### config.mk
export PLATFORM = asap7
export DESIGN_NAME = mem_target
export DESIGN_NICKNAME = d
export VERILOG_FILES = /design/src/rtl/mem_target.sv
export SDC_FILE = /design/constraint.sdc
export NUM_CORES = 1
export LEC_CHECK = 0
export BUFFER_PORTS_ARGS = -buffer_cell BUFx2_ASAP7_75t_R
export CAP_MARGIN = 10
export CORE_UTILIZATION = 50
export CORNER = WC
export DETAILED_ROUTE_END_ITERATION = 10
export PLACE_DENSITY = 0.71
export SETUP_SLACK_MARGIN = 10.0
export SKIP_LAST_GASP = 1
export SLEW_MARGIN = 30
export SYNTH_ARGS = -nofsm -noshare
export SYNTH_HDL_FRONTEND = slang
export SYNTH_SLANG_ARGS = --single-unit
### constraint.sdc
# times in ps, capacitances in fF
create_clock -name clk -period 1370 [get_ports clk]
set_input_delay 68.5 -clock clk [delete_from_list [all_inputs] [get_ports clk]]
set_output_delay 68.5 -clock clk [all_outputs]
set_load 5 [all_outputs]
### src/rtl/mem_target.sv
// Single-port 32x8 memory target with a req/ack handshake and WAIT_STATES extra latency.
// Optional per-word even parity with error injection is enabled by defining MEM_TARGET_PARITY_EN.
module mem_target #(
    parameter int unsigned WAIT_STATES = 1,
    parameter int unsigned DEPTH       = 32
) (
    input  logic       clk,
    input  logic       rst,
    input  logic       req,
    input  logic       write,
    input  logic [4:0] addr,
    input  logic [7:0] wdata,
    input  logic       inj_err,
    output logic       ack,
    output logic [7:0] rdata,
    output logic       busy,
    output logic       parity_err
);

    localparam int unsigned AW = 5;
    localparam int unsigned DW = 8;
    localparam int unsigned CW = 2;
    localparam logic [CW-1:0] WAIT_LOAD = (WAIT_STATES != 0) ? CW'(WAIT_STATES - 1) : '0;

    typedef enum logic [1:0] {IDLE, WAIT, RESP} state_t;

    state_t          state_q, state_d;
    logic [CW-1:0]   cnt_q, cnt_d;
    logic            write_q;
    logic [AW-1:0]   addr_q;
    logic [DW-1:0]   wdata_q;
    logic [DW-1:0]   mem [DEPTH];

    logic            accept;
    logic            commit;
    logic            ack_d;
    logic            busy_d;
    logic            op_write;
    logic [AW-1:0]   op_addr;
    logic [DW-1:0]   op_wdata;

`ifdef MEM_TARGET_PARITY_EN
    logic            inj_q;
    logic            op_inj;
    logic            par [DEPTH];
    logic            perr_d;
`else
    logic            unused_inj;
    assign unused_inj = inj_err;
    assign parity_err = 1'b0;
`endif

    // Next state, wait counter and handshake outputs.
    always_comb begin
        state_d = state_q;
        cnt_d   = cnt_q;
        accept  = 1'b0;
        commit  = 1'b0;
        case (state_q)
            IDLE: begin
                if (req) begin
                    accept = 1'b1;
                    if (WAIT_STATES != 0) begin
                        state_d = WAIT;
                        cnt_d   = WAIT_LOAD;
                    end else begin
                        state_d = RESP;
                        commit  = 1'b1;
                    end
                end
            end
            WAIT: begin
                if (cnt_q == '0) begin
                    state_d = RESP;
                    commit  = 1'b1;
                end else begin
                    cnt_d = cnt_q - CW'(1);
                end
            end
            RESP:    state_d = IDLE;
            default: state_d = IDLE;
        endcase
        ack_d  = (state_q == RESP);
        busy_d = (state_d != IDLE) || (state_q == RESP);
    end

    // With zero wait states the commit happens on the accepting edge, before the latch is loaded.
    always_comb begin
        op_write = write_q;
        op_addr  = addr_q;
        op_wdata = wdata_q;
        if (state_q == IDLE) begin
            op_write = write;
            op_addr  = addr;
            op_wdata = wdata;
        end
    end

`ifdef MEM_TARGET_PARITY_EN
    always_comb begin
        op_inj = (state_q == IDLE) ? inj_err : inj_q;
        perr_d = (state_q == RESP) && !write_q && ((^rdata) != par[addr_q]);
    end
`endif

    always_ff @(posedge clk or posedge rst) begin
        if (rst) begin
            state_q <= IDLE;
            cnt_q   <= '0;
            write_q <= 1'b0;
            addr_q  <= '0;
            wdata_q <= '0;
            ack     <= 1'b0;
            busy    <= 1'b0;
            rdata   <= '0;
            mem     <= '{default: '0};
`ifdef MEM_TARGET_PARITY_EN
            inj_q      <= 1'b0;
            par        <= '{default: 1'b0};
            parity_err <= 1'b0;
`endif
        end else begin
            state_q <= state_d;
            cnt_q   <= cnt_d;
            ack     <= ack_d;
            busy    <= busy_d;
            if (accept) begin
                write_q <= write;
                addr_q  <= addr;
                wdata_q <= wdata;
`ifdef MEM_TARGET_PARITY_EN
                inj_q   <= inj_err;
`endif
            end
            if (commit) begin
                if (op_write) begin
                    mem[op_addr] <= op_wdata;
`ifdef MEM_TARGET_PARITY_EN
                    par[op_addr] <= (^op_wdata) ^ op_inj;
`endif
                end else begin
                    rdata <= mem[op_addr];
                end
            end
`ifdef MEM_TARGET_PARITY_EN
            parity_err <= perr_d;
`endif
        end
    end

endmodule

==> results of run 1 <==
[worst max-delay path, cell delays in order, from the launching register on]
cell and delay (ps):
DFFASRHQNx1 156, AND4x1 74, BUFx2 86, NOR2x2 79, NOR2x1 96, BUFx2 84, AND2x2 87, NOR2x1 34
AO21x1 38
[state kept, by name (all words and copies together), names as in the netlist]
register	cells
mem	256
rdata	8
wdata_q	8
addr_q	5
cnt_q	2
state_q	2
ack	1
busy	1
write_q	1
[layout by cell type, fill, tap and decap left out, drive strengths merged, types with 3 or more instances in the layout]
cell type	count
DFFASRHQN	284
AND4	4
OA21	218
OA31	8
OAI21	5
OAI22	86
OR5	8
NAND2	128
AOI21	3
INV	85
NOR2	165
AND3	45
TIEHI	284
AND2	19
BUF	194
AO21	180
OR4	22
AO222	7
[kinds of logic (layout without fill, tap and decap cells)]
kind of cell / after synthesis / after routing
and+or+nand+nor: 393 / 393
buffers and inverters: 194 / 279
DFF: 284 / 284
other: 2 / 285
AOI/OAI and AO/OA: 508 / 508
[layer usage]
layer  share of wire (%)  routed length [um]  vias up
M1                     -                   -     5117
M2                    36                1640     8246
M3                    49                2290     1028
M4                    13                 582      107
M5                   2.4                 111        0
M6                     0                   0        0
M7                     0                   0        -
[synthesized netlist by cell type (3+ instances only)]
cell type,count
AOI21x1,3
INVx1,83
OR4x1,22
AND2x4,8
AND2x2,11
BUFx3,22
OA31x2,8
BUFx6f,3
BUFx2,84
NAND2x1,127
OAI22x1,86
OAI21x1,5
AO222x2,7
AO21x1,180
NOR2x1,161
AND4x1,4
AND3x1,44
OR5x1,8
OA21x2,218
DFFASRHQNx1,284
NOR2x2,4
[metrics by stage]
stage               utilization (%)  cell area [um^2]
CTS                            57.1               237
global route                   58.4               242
detailed placement             54.3               225
global placement               53.6               222
finish                         58.4               242
floorplan                         -               223
[final cells by class]
| class | count | area [um^2] |
|---|---|---|
| Timing Repair Buffer | 131 | 14.2 |
| Sequential cell | 284 | 108 |
| Inverter | 83 | 3.70 |
| Clock buffer | 63 | 8.95 |
| Multi-Input combinational cell | 901 | 90.3 |
| Tap cell | 150 | 4.37 |
| Tie cell | 285 | 12.5 |
| Clock inverter | 2 | 0.146 |
| Fill cell | 2087 | 173 |
[power breakdown]
group	switching (uW)	total [uW]	internal, uW
sequential	59.2	367	307
clock	68.6	163	94.0
combinational	242	470	227
total	370	1000	628
[final timing paths]
check,slack (ps),cells past startpoint,end,start
setup / recovery,609,8,mem[208]$_DFFE_PP0P_,state_q[1]$_DFF_PP0_
hold / removal,12,4,write_q$_DFFE_PP0P_,write
setup reg to reg,609,8,mem[208]$_DFFE_PP0P_,state_q[1]$_DFF_PP0_
hold reg to reg,98,1,state_q[0]$_DFF_PP0_,cnt_q[1]$_DFFE_PP0P_
max in group asynchronous,986,9,mem[75]$_DFFE_PP0P_,rst
min in group asynchronous,17,4,rdata[1]$_DFFE_PP0P_,rst
[timing repair]
| action | 4_1_cts | 5_1_grt |
|---|---|---|
| hold buffers | 34 | 1 |
| setup buffers | 0 | 0 |
| hold endpoints to repair | 89 | 1 |
| setup endpoints to repair | 0 | 0 |
==> results_dict.tcl, run 1 <==
set metrics [dict create \
    p_total_uw 1000 \
    avgSynthCellArea_um2 0.152 \
    cts_made_buffers 37 \
    synth_top_cells_by_area "DFFASRHQNx1 51%, OA21x2 11%, AO21x1 7.5%, NOR2x1 6.7%, OAI22x1 6.0%" \
    grt_pass1_vias 12771 \
    skew_ps 11.3 \
    grt_start_max_net_pins 77 \
    async_flop_share_pct 100 \
    hold_slack_ps 12.1 \
    finalSetupViolations 0 \
    ir_drop_uv 1650 \
    place_congestion 0.578 \
    cp_data_required_time_ps 1500 \
    insertion_delay_ps 145 \
    ys_seq_area_share_pct 51.2 \
    hpwl_um 2850 \
    io_buffers 26 \
    timing.final.crit_period_ps 761 \
    drc_errors 0 \
    grtUsageTotal_pct 11.0 \
    hp-class "input port to register" \
    fmaxAchievable_ghz 1.31 \
    rows 75 \
    fin_setup_tns_ps 0 \
    synth-compound-area-share_pct 25.9 \
    synthXorXnorAreaFrac_pct 0 \
    boundaryPins 29 \
    clkSinkCount 284 \
    core_um2 414 \
    cts_tree "done" \
    synth.distinct_cells 30 \
    critical_path_arrival_ps 891 \
    ys_warn_count 1 \
    worstMarginPinSlew_ps 211 \
    ant_nets 0 \
    htree_levels 2 \
    synth_area_um2 210 \
    dr.pass1.iters 6 \
    antenna_cells 0 \
    clkTransAtPathRegs_ps 22 \
    grtUsagem2_pct 27.5 \
    grt_busiest_layer "M2" \
    slew_viol_final 0 \
    dieArea_um2 507 \
    synth_top_area_cell "DFFASRHQNx1" \
    grt_overflow 0 \
    cp-start-kind "register" \
    yosys.area_share.simple_pct 17.0 \
    ctsResizeCount 0 \
    synth-seq-cells 284 \
    rsz0062_at_grt "no" \
    cap_violations 0 \
    nNetsFinal 1741 \
    wl_um 4630 \
    cts_buffer_depth 3 \
    grt_pass1_wl_um 7080 \
    synth_comb_area_leader "compound AO/OA/AOI/OAI gates" \
    drt_iter0_drc 366 \
    fin_crit_sh_pct 55.5 \
    syn_inst 1381 \
    cts_root_buf "BUFx4" \
    synth_flop_cell "DFFASRHQNx1" \
    die_w_um 22.5 \
    drive_above_1_share_pct 26.1 \
    grtUsagem4_pct 2.13 \
    m3_usage_pct 22.3 \
    cp-end-kind "register" \
    path_max_fanout 22 \
    numPlacedInstances 1772 \
    wire_per_inst_um 2.44 \
    outcome "complete, no violations" \
    hold_viol_final 0 \
    p_leak_uw 2.45 \
    post-place-ws_ps 537 \
    drt-vias-per-instance 7.63 \
    final.setup.worst_slack_ps 609 \
    worstSetupPathType "register to register" \
    yosysTopAreaCellShare_pct 51.2 \
    power_density_nw_per_um2 4130 \
    die_y_um 22.5 \
    synth_fa_ha_area_share_pct 0 \
    vias 14498 \
    initial_core_util_pct 50.8 \
    fin_cells 1899 \
    synthToLayoutAreaGrowth_pct 14.9 \
    slew_headroom_pct 34.2 \
]
No activity file was read; power rests on OpenSTA's default activity.
==> run 2: changes to the inputs <==
--- a/config.mk
+++ b/config.mk
@@ -10,7 +10,7 @@
 export CORE_UTILIZATION = 50
 export CORNER = WC
 export DETAILED_ROUTE_END_ITERATION = 10
-export PLACE_DENSITY = 0.71
+export PLACE_DENSITY = 0.68
 export SETUP_SLACK_MARGIN = 10.0
 export SKIP_LAST_GASP = 1
 export SLEW_MARGIN = 30
==> constraint.sdc (replaced) <==
# times in ps, capacitances in fF
create_clock -name clk -period 700 [get_ports clk]
set_input_delay 35 -clock clk [delete_from_list [all_inputs] [get_ports clk]]
set_output_delay 35 -clock clk [all_outputs]
set_load 5 [all_outputs]
==> run 2 against run 1 <==
Against the previous run: maximum frequency rose by 12%; via count rose by 1.8%; final cell count rose by 1.2%; flip-flop and latch count did not move; clock power rose by 110%; setup slack got worse by 590 ps; critical endpoint is now mem[178]$_DFFE_PP0P_.
==> results_dict.tcl, run 2 (synthesis results as in run 1) <==
set metrics [dict create \
    drt-vias-per-instance 7.68 \
    timing.final.crit_period_ps 676 \
    path_max_fanout 26 \
    clkTransAtPathRegs_ps 21 \
    nNetsFinal 1761 \
    grt_start_max_net_pins 90 \
    core_um2 414 \
    io_buffers 26 \
    slew_viol_final 0 \
    cts_buffer_depth 3 \
    rsz0062_at_grt "yes" \
    boundaryPins 29 \
    hold_viol_final 0 \
    cts_tree "done" \
    clkSinkCount 284 \
    wl_um 4800 \
    dr.pass1.iters 4 \
    power_density_nw_per_um2 8160 \
    most-common-layout-cells "284 x DFFASRHQNx1, 284 x TIEHIx1, 218 x OA21x2" \
    slowest_stage "AND3x1" \
    cpLargestDelayFamily "simple AND/OR/NAND/NOR gates" \
    vias 14760 \
    insertion_delay_ps 145 \
    cp-start-kind "register" \
    drc_errors 0 \
    drive_above_1_share_pct 27.2 \
    finalSetupViolations 0 \
    die_w_um 22.5 \
    worst-path-buf-inv 1 \
    fmaxAchievable_ghz 1.48 \
    die_y_um 22.5 \
    outcome "complete, no violations" \
    skew_ps 11.3 \
    post-place-ws_ps 36.3 \
    top_register "mem" \
    cts_made_buffers 37 \
    htree_levels 2 \
    final.setup.worst_slack_ps 23.8 \
    initial_core_util_pct 50.8 \
    cap_violations 0 \
    slew_headroom_pct 32.6 \
    grt_overflow 0 \
    grtUsageTotal_pct 11.4 \
    p_leak_uw 2.46 \
    wire_per_inst_um 2.50 \
    place_congestion 0.579 \
    critical_path_arrival_ps 787 \
    grt_pass1_vias 12715 \
    top_regs "mem (256), rdata (8), wdata_q (8)" \
    largest_reg_flops 256 \
    crit_top_cell "NAND2x1" \
    hp-class "input port to register" \
    cp_data_required_time_ps 811 \
    worstMarginPinSlew_ps 216 \
    cts_root_buf "BUFx4" \
    synthToLayoutAreaGrowth_pct 15.7 \
    dieArea_um2 507 \
    postCtsSetupBuffers 0 \
    ir_drop_uv 2870 \
    hpwl_um 3090 \
    fin_setup_tns_ps 0 \
    rows 75 \
    ant_nets 0 \
    critical_path.cell_chain "NAND2x2 -> BUFx3 -> NAND2x1 -> OAI21x1 -> AND3x1 -> NAND2x1 -> NAND2x1 -> OA21x2" \
    cp-end-kind "register" \
    grt_pass1_wl_um 7270 \
    drt_iter0_drc 292 \
    slowest_delay_ps 134 \
    worstSetupPathType "register to register" \
    antenna_cells 0 \
    n_fill_cell 2115 \
    fin_crit_sh_pct 96.6 \
]
-- run 2: final timing paths --
| kind | start | end | slack, ps | depth (start not counted) |
|---|---|---|---|---|
| setup / recovery | state_q[1]$_DFF_PP0_ | mem[178]$_DFFE_PP0P_ | 24 | 8 |
| hold / removal | addr[2] | addr_q[2]$_DFFE_PP0P_ | 11 | 5 |
| setup reg to reg | state_q[1]$_DFF_PP0_ | mem[178]$_DFFE_PP0P_ | 24 | 8 |
| hold reg to reg | cnt_q[1]$_DFFE_PP0P_ | cnt_q[1]$_DFFE_PP0P_ | 97 | 1 |
| max in group asynchronous | rst | mem[228]$_DFFE_PP0P_ | 530 | 8 |
| min in group asynchronous | rst | mem[154]$_DFFE_PP0P_ | 30 | 6 |
-- run 2: area by class of cell --
class / count / area [um^2] / area share, %
Clock buffer: 65 / 10.2 / 4.17
Timing Repair Buffer: 151 / 14.5 / 5.95
Multi-Input combinational cell: 901 / 90.4 / 37.1
Sequential cell: 284 / 108 / 44.2
Clock inverter: 2 / 0.146 / 0.0599
Inverter: 83 / 3.78 / 1.55
Tie cell: 285 / 12.5 / 5.12
Tap cell: 150 / 4.37 / 1.80
-- run 2: per-stage QoR --
stage | util [%] | power [uW] | instances | instance area, um^2 | hold WS [ps]
after floorplan | - | 1450 | 1664 | 223 | 49.8
after detailed placement | 54.5 | 1610 | 1778 | 226 | 76.0
after global placement | 53.9 | 1570 | 1760 | 223 | 75.9
after CTS | 58.0 | 1970 | 1900 | 240 | 0.0485
final | 58.8 | 1990 | 1921 | 243 | 11.2
after global routing | 58.8 | 2050 | 1921 | 243 | 0.0646
-- run 2: repair_timing --
item	in CTS	in global routing
setup endpoints to repair	0	37
hold buffers	55	4
hold endpoints to repair	147	16
-- run 2: worst register-to-register path, stage by stage (launching register included) --
cell and delay (ps):
DFFASRHQNx1 106, NAND2x2 41, BUFx3 79, NAND2x1 43, OAI21x1 30, AND3x1 135, NAND2x1 128, NAND2x1 46
OA21x2 39
-- run 2: power by group --
group / switching [uW] / internal, uW
clock: 135 / 215
combinational: 481 / 437
sequential: 114 / 601
total: 731 / 1250
-- run 2: metal layers --
layer	routed length [um]	share of wire, %	GRT usage [%]	vias to the layer above
M1	-	-	-	5159
M2	1750	37	28.5	8446
M3	2390	50	23.1	1047
M4	549	11	1.97	106
M5	104	2.2	2.11	2
M6	0	0	0	0
M7	0	0	0	-
==> run 3: changes to the inputs <==
==> constraint.sdc (replaced) <==
# times in ps, capacitances in fF
create_clock -name clk -period 850 [get_ports clk]
set_input_delay 42.5 -clock clk [delete_from_list [all_inputs] [get_ports clk]]
set_output_delay 42.5 -clock clk [all_outputs]
set_load 5 [all_outputs]
==> run 3 against run 2 <==
Against the previous run: first-iteration DRC count up 40%; clock power shrank 33%; sequential share of layout area increased by 0.72 points; register-to-register slack improved by 110 ps; maximum frequency down 5.4%; flip-flop and latch count unchanged; clock-buffer cell count shrank 13; global-route usage decreased by 0.10 points; critical path depth shrank 1; largest cell class unchanged; largest power group unchanged.
==> results_dict.tcl, run 3 (synthesis results as in run 1) <==
set metrics [dict create \
    multi_input_area_um2 90.3 \
    n_fill_cell 2191 \
    worstSetupPathType "register to register" \
    p_total_uw 1570 \
    ir_drop_uv 2550 \
    critical_path.cell_chain "NAND2x2 -> AND3x1 -> NOR2x2 -> NOR2x1 -> NAND2x1 -> NAND2x1 -> OA21x2" \
    rows 75 \
    hold_viol_final 0 \
    worstMarginPinSlew_ps 214 \
    place_congestion 0.567 \
    wire_per_inst_um 2.49 \
    cap_violations 0 \
    p_sw_share_pct 37.5 \
    ant_nets 0 \
    drc_errors 0 \
    crit_top_cell "NAND2x1" \
    holdPathEnd "busy$_DFF_PP0_" \
    nNetsFinal 1747 \
    cts_root_buf "BUFx4" \
    hpwl_um 2920 \
    wl_m4_um 580 \
    fin_setup_tns_ps 0 \
    cts_tree "done" \
    skew_ps 11.9 \
    finalSetupViolations 0 \
    slew_headroom_pct 33.1 \
    initial_core_util_pct 50.8 \
    wl_m3_um 2340 \
    cts_made_buffers 36 \
    insertion_delay_ps 144 \
    grt_overflow 0 \
    worst-path-buf-inv 0 \
    switching_power_uw 589 \
    cp_data_required_time_ps 960 \
    vias 14619 \
    grt_pass1_wl_um 7220 \
    synthToLayoutAreaGrowth_pct 13.9 \
    dr.pass1.iters 4 \
    grt_pass1_vias 12779 \
    worstHoldStart "req" \
    most-common-layout-cells "284 x DFFASRHQNx1, 284 x TIEHIx1, 218 x OA21x2" \
    clkPwrFrac_pct 14.9 \
    wl_um 4720 \
    drt-vias-per-instance 7.72 \
    p_leak_uw 2.38 \
    cp-start-kind "register" \
    top_register "mem" \
    clkSinkCount 284 \
    fin_crit_sh_pct 84.1 \
    antenna_cells 0 \
    die_y_um 22.5 \
    clkTransAtPathRegs_ps 22 \
    grtUsageTotal_pct 11.3 \
    slew_viol_final 0 \
    outcome "complete, no violations" \
    hold_slack_ps 10.0 \
    drive_above_1_share_pct 25.8 \
    largest_reg_flops 256 \
    slowest_stage "DFFASRHQNx1" \
    cpLargestDelayFamily "simple AND/OR/NAND/NOR gates" \
    die_w_um 22.5 \
    reg2reg_slack_ps 135 \
    cp-end-kind "register" \
    register_area_um2 108 \
    holdPathStages 5 \
    core_um2 414 \
    drt_iter0_drc 410 \
    htree_levels 2 \
    r2r-start "state_q[1]$_DFF_PP0_" \
    r2r_end "mem[169]$_DFFE_PP0P_" \
    hp-class "input port to register" \
    path_max_fanout 15 \
    cts_buffer_depth 3 \
    reg2reg_depth 7 \
    critical_path_arrival_ps 825 \
    timing.final.crit_period_ps 715 \
    power_frac_seq_pct 37.6 \
    grt_start_max_net_pins 94 \
    top_regs "mem (256), rdata (8), wdata_q (8)" \
    dieArea_um2 507 \
    power_density_nw_per_um2 6560 \
    fmaxAchievable_ghz 1.40 \
    boundaryPins 29 \
    m2_length_um 1720 \
    comb_power_share_pct 47.5 \
    ctsResizeCount 0 \
    rsz0062_at_grt "no" \
    internal_power_uw 979 \
    slowest_delay_ps 157 \
    io_buffers 26 \
]
==> run 3: cell types whose count changed in the layout (fill, tap and decap cells not counted), sizes merged <==
| cell | previous run | this run |
|---|---|---|
| BUF | 216 | 190 |
| INV | 85 | 83 |
==> run 3: worst max-delay path by stage <==
stage,start,endpoint,slack [ps],cells past startpoint
2_1_floorplan,rst,ack$_DFF_PP0_,130,1
3_5_place_dp,state_q[1]$_DFF_PP0_,mem[170]$_DFFE_PP0P_,143,7
5_1_grt,state_q[1]$_DFF_PP0_,mem[172]$_DFFE_PP0P_,120,7
6_report,state_q[1]$_DFF_PP0_,mem[169]$_DFFE_PP0P_,135,7
4_1_cts,state_q[1]$_DFF_PP0_,mem[170]$_DFFE_PP0P_,136,7
3_3_place_gp,state_q[1]$_DFF_PP0_,mem[9]$_DFFE_PP0P_,135,7
==> run 3: power groups by stage <==
stage	Combinational, uW	Clock (uW)	Sequential (uW)
after floorplan	611	0	588
after global placement	691	0	596
after detailed placement	708	0	596
after CTS	723	236	591
after global routing	778	248	598
final	746	234	591
==> run 3: worst register-to-register path: cells and delay by family (launching register included) <==
family | cells | stage delay, ps
and+or+nand+nor | 6 | 490
DFF | 1 | 157
AOI/OAI and AO/OA | 1 | 38
==> run 3: metrics by stage <==
step	area (um^2)	setup WS, ps	std cells	util (%)
6_report	240	135	1893	57.8
5_1_grt	240	120	1893	57.8
3_3_place_gp	223	135	1763	53.9
3_5_place_dp	224	143	1771	54.2
2_1_floorplan	223	130	1664	-
4_1_cts	236	136	1872	56.9
==> run 3: cell type report <==
class                   count  area share (%)
clock buffers              52            3.18
well taps                 150            1.83
repair buffers            138            5.61
tie cells                 285            5.20
flip-flops and latches    284            44.9
inverters                  83            1.55
multi-input cells         901            37.7
==> run 3: timing repair <==
item                      4_1_cts  5_1_grt
hold endpoints to repair       98       26
hold buffers                   49        1
setup buffers                   0        0
==> run 3: routing by layer <==
metal	track usage, %	share of wire (%)
M7	0	0
M6	0	0
M5	1.66	1.7
M4	2.50	12
M3	22.7	49
M2	28.4	36
